`config.mk`:
```
export PLATFORM = ihp-sg13g2
export DESIGN_NAME = des_control_unit_improved
export DESIGN_NICKNAME = d
export VERILOG_FILES = /design/src/rtl/des_ctrl_pkg.sv /design/src/rtl/des_round_counter.sv /design/src/rtl/des_control_unit_improved.sv
export SDC_FILE = /design/constraint.sdc
export NUM_CORES = 1
export LEC_CHECK = 0
export CORE_AREA = 25 25 88 91
export DETAILED_ROUTE_END_ITERATION = 8
export DIE_AREA = 0 0 113 116
export DONT_BUFFER_PORTS = 1
export HOLD_SLACK_MARGIN = 0.15
export SYNTH_ARGS = -nofsm -noshare
export SYNTH_HDL_FRONTEND = slang
export SYNTH_HIERARCHICAL = 1
export SYNTH_SLANG_ARGS = --single-unit
```
`constraint.sdc`:
```
create_clock -name clk -period 1.4 [get_ports clk]
set_input_delay 0 -clock clk [delete_from_list [all_inputs] [get_ports clk]]
set_output_delay 0 -clock clk [all_outputs]
set_load 0.03 [all_outputs]
```
`src/rtl/des_ctrl_pkg.sv`:
```
// des_ctrl_pkg: shared state encodings and sizing for the DES control unit
package des_ctrl_pkg;
    localparam int NUM_ROUNDS_DEFAULT = 16;
    localparam int ROUND_W = 5;
    typedef enum logic [3:0] {
        S_IDLE         = 4'd0,
        S_INIT_PERM    = 4'd1,
        S_KEY_SCHEDULE = 4'd2,
        S_EXPANSION    = 4'd3,
        S_KEY_MIXING   = 4'd4,
        S_SBOX         = 4'd5,
        S_PBOX         = 4'd6,
        S_FEISTEL      = 4'd7,
        S_FINAL_PERM   = 4'd8,
        S_DONE         = 4'd9,
        S_ERROR        = 4'd10
    } state_t;
endpackage

```
`src/rtl/des_round_counter.sv`:
```
// des_round_counter: round register with clear, load-1, increment and last-round flag
module des_round_counter
    import des_ctrl_pkg::*;
#(
    parameter int NUM_ROUNDS = NUM_ROUNDS_DEFAULT
) (
    input  logic               clk,
    input  logic               rst_n,
    input  logic               clr,
    input  logic               load,
    input  logic               inc,
    output logic [ROUND_W-1:0] count,
    output logic               last
);
    // clear beats load beats increment so an abort always zeroes the round
    always_ff @(posedge clk or negedge rst_n) begin
        if (!rst_n) count <= '0;
        else if (clr) count <= '0;
        else if (load) count <= ROUND_W'(1);
        else if (inc) count <= count + 1'b1;
    end
    assign last = count >= ROUND_W'(NUM_ROUNDS);
endmodule

```
`src/rtl/des_control_unit_improved.sv`:
```
// des_control_unit_improved: sequencing FSM for an iterative DES datapath.
// Optional DES_READY_MONITOR_EN: a ready drop during a round aborts to ERROR.
module des_control_unit_improved
    import des_ctrl_pkg::*;
#(
    parameter int NUM_ROUNDS = NUM_ROUNDS_DEFAULT
) (
    input  logic               clk,
    input  logic               rst_n,
    input  logic               start,
    input  logic               key_ready,
    input  logic               data_ready,
    output logic               done,
    output logic               error,
    output logic [ROUND_W-1:0] round_count,
    output logic               en_ip,
    output logic               en_fp,
    output logic               en_expansion,
    output logic               en_key_mixing,
    output logic               en_sbox,
    output logic               en_pbox,
    output logic               en_feistel,
    output logic               en_key_schedule,
    output logic               sel_input,
    output logic               sel_output,
    output logic [3:0]         state
);
    state_t st;
    logic rdy, abort, last, cnt_clr, cnt_load, cnt_inc;
    assign rdy = key_ready & data_ready;
`ifdef DES_READY_MONITOR_EN
    assign abort = !rdy && (st inside {[S_KEY_SCHEDULE:S_FEISTEL]});
`else
    assign abort = 1'b0;
`endif
    // round register is zero whenever the FSM is headed for, or sitting in, IDLE or ERROR
    assign cnt_clr  = abort || st == S_IDLE || st == S_ERROR || (st == S_DONE && !start) || st > S_ERROR;
    assign cnt_load = st == S_INIT_PERM;
    assign cnt_inc  = st == S_FEISTEL && !last;

    des_round_counter #(.NUM_ROUNDS(NUM_ROUNDS)) u_round (
        .clk   (clk),
        .rst_n (rst_n),
        .clr   (cnt_clr),
        .load  (cnt_load),
        .inc   (cnt_inc),
        .count (round_count),
        .last  (last)
    );

    // state sequencing; illegal codes fall back to IDLE
    always_ff @(posedge clk or negedge rst_n) begin
        if (!rst_n) st <= S_IDLE;
        else begin
            case (st)
                S_IDLE:         st <= !start ? S_IDLE : (rdy ? S_INIT_PERM : S_ERROR);
                S_INIT_PERM:    st <= S_KEY_SCHEDULE;
                S_KEY_SCHEDULE: st <= abort ? S_ERROR : S_EXPANSION;
                S_EXPANSION:    st <= abort ? S_ERROR : S_KEY_MIXING;
                S_KEY_MIXING:   st <= abort ? S_ERROR : S_SBOX;
                S_SBOX:         st <= abort ? S_ERROR : S_PBOX;
                S_PBOX:         st <= abort ? S_ERROR : S_FEISTEL;
                S_FEISTEL:      st <= abort ? S_ERROR : (last ? S_FINAL_PERM : S_KEY_SCHEDULE);
                S_FINAL_PERM:   st <= S_DONE;
                S_DONE:         st <= start ? S_DONE : S_IDLE;
                S_ERROR:        st <= rdy ? S_IDLE : S_ERROR;
                default:        st <= S_IDLE;
            endcase
        end
    end

    assign state           = st;
    assign done            = st == S_DONE;
    assign error           = st == S_ERROR;
    assign en_ip           = st == S_INIT_PERM;
    assign en_fp           = st == S_FINAL_PERM;
    assign en_expansion    = st == S_EXPANSION;
    assign en_key_mixing   = st == S_KEY_MIXING;
    assign en_sbox         = st == S_SBOX;
    assign en_pbox         = st == S_PBOX;
    assign en_feistel      = st == S_FEISTEL;
    assign en_key_schedule = st == S_KEY_SCHEDULE;
    assign sel_input       = st == S_INIT_PERM;
    assign sel_output      = st == S_DONE;
endmodule

```
==> results.ini <==
[route]
wl_um=2560
viasPerCell=6.24
wl_per_cell_um=26.9
dr_total_vias=593
wl_metal3_um=962
postRouteAntennaNets=0
remaining_drc_errors=0
drt_first_pass_iters=4
initialDrtViolationCount=43
metal2_length_um=1560
wl_metal4_um=41

[synthesis]
avgSynthCellArea_sq_um=15.1
ys_ff_latch=9
synth_cell_types=24
synthTopCellsByArea=dfrbpq_1, nor3_1, nand2b_1
syn_area_sq_um=1120
synth_most_common_cell=nor3_1
ys_top_cells_by_count=nor3_1, dfrbpq_1, nor2_1
synth-main-ff-cell=dfrbpq_1
synth-simple-area-share_pct=32.1
syn_nets=79
ys_warn_count=4
ys_seq_area_share_pct=39.4
yosys.area.top_type=dfrbpq_1
synthMuxAreaShare_pct=1.62
netlist_instances=74
synth_top_cell_area_share_pct=39.4
synth_comb_area_leader=simple AND/OR/NAND/NOR gates
synth_xor_area_share_pct=6.49
synth_compound_area_share_pct=9.74

[hold_path]
hold_depth=4
hold_start=data_ready
hp-class=in -> reg
hold_path_end=state[1]

[layout]
nets=101
nFillCells=270
synthToLayoutAreaGrowth_pct=14.0
drive_gt1_share_pct=11.6
diodes=0

[die]
start_util_pct=27.9
die_y_um=116
taps=0
num_rows=17
ios=26
die_x_um=113
die_area_sq_um=13100
core_area_sq_um=4010

[sta]
setup_tns_ns=0
fanout_violations=0
fin_crit_sh_pct=87.4
fmax_ghz=0.817
finalHoldViolCount=0
finalSetupViolations=0
slew_viol_final=0
max-slew-margin-rel_pct=86.1
grt_setup_unrepaired=false
worstMarginPinSlew_ns=0.348
worst_clock_skew_ns=0.00309
period_minus_slack_ns=1.22

[cts]
cts_made_buffers=3
clk_path_buf_depth=2
cts.sinks=9
cts_resized=0
clock_latency_ns=0.16
cts_tree=done
htreeDepth=1
postCtsHoldBufs=5
cts_setup_buffers=0
cts_root_buf=buf_2
clk_pin_slew_worst_paths_ns=0.06

[worst_setup_path]
startpoint_type=register
cp_slowest_cell=dfrbpq_1
r2r_cells=5
reg2reg_from=state[3]
worst-path-max-fanout=6
crit_required_ns=1.45
rrSetupSlack_ns=0.18
end_kind=register
worst-setup-path-type=reg -> reg
arrival_ns=1.27
path_cells=nand2b_2 -> nor3_1 -> nand4_1 -> nor2_2 -> mux2_1
reg2reg_to=u_round/count[4]
slowest_delay_ns=0.23

[flow_run]
maxCapViolCount=0

[global_route]
grt_max_degree=10
antenna_found_initial=0
grt_pass1_vias=594
grt_pass1_wl_um=3960
grt_overflow=0
track_usage_pct=2.76

[placement]
hpwl_um=2130
place.gp.congestion=0.486
port_buffers=0

[pwr]
p_total_mw=1.24
cellPowerDensity_nw_per_um2=971
ir_worst_vdd_v=0.00362
leakagePower_nw=176

[run_status]
status=completed

-- through the flow --
step | setup slack, ns | cell area (sq um) | instances | util [%] | hold WS (ns)
floorplan | 0.121 | 1120 | 74 | - | 0.0970
global placement | 0.254 | 1150 | 85 | 28.7 | 0.102
detailed placement | 0.210 | 1150 | 85 | 28.7 | 0.101
CTS | 0.190 | 1270 | 94 | 31.6 | 0.179
global route | 0.0853 | 1270 | 95 | 31.8 | 0.197
finish | 0.176 | 1270 | 95 | 31.8 | 0.179
-- routing by layer --
layer / part of all wire (%) / vias up / track usage [%]
Metal1: - / 295 / -
Metal5: 0 / - / 0
Metal3: 38 / 17 / 3.58
Metal4: 1.6 / 0 / 0
Metal2: 61 / 281 / 7.88
-- worst max-delay path, delay by kind of cell, from the launching register on --
| kind | cells | cell delay [ns] |
|---|---|---|
| mux | 1 | 0.17 |
| flops | 1 | 0.23 |
| simple gates | 4 | 0.71 |
-- layout by cell type, fill, tap and decap left out --
cell type / count
dfrbpq_1: 9
or2_2: 1
mux2_1: 1
a21oi_2: 1
inv_1: 5
o21ai_1: 5
nor2b_1: 1
or2_1: 2
buf_2: 3
nand4_1: 1
nor3_2: 3
nand2b_2: 2
a21oi_1: 4
a21o_1: 1
nor3_1: 10
nand2_1: 2
nor2_2: 1
nand3_1: 2
xor2_1: 3
nor2_1: 7
xnor2_1: 2
buf_1: 18
dlygate4sd3_1: 5
nand2b_1: 6
-- power breakdown --
| part | switching (mW) | internal [mW] |
|---|---|---|
| combinational | 0.381 | 0.211 |
| clock | 0.0581 | 0.0448 |
| sequential | 0.0805 | 0.460 |
-- sequential cells by signal (all words and copies together) (netlist names) --
name           count
u_round/count      5
state              4
-- kinds of logic after synthesis --
group / after synthesis
simple gates: 38
compound gates: 11
buf+inv: 10
flops: 9
xor+xnor: 5
mux: 1
-- final cells by class --
type,instances,area [sq um],share of cell area (%)
clock buffers,3,27.2,2.14
clock inverters,1,5.44,0.427
inverters,4,21.8,1.71
multi-input cells,55,566,44.4
flip-flops and latches,9,441,34.6
repair buffers,23,212,16.7
-- worst max path at each step --
stage,depth (start not counted),slack [ns],to,from
after floorplan,5,0.12,u_round/count[4],state[0]
after global routing,5,0.09,u_round/count[4],state[3]
after detailed placement,5,0.21,u_round/count[4],state[3]
final,5,0.18,u_round/count[4],state[3]
after global placement,5,0.25,u_round/count[4],state[3]
after CTS,5,0.19,u_round/count[4],state[3]
Power figures use the tool's default switching activity.
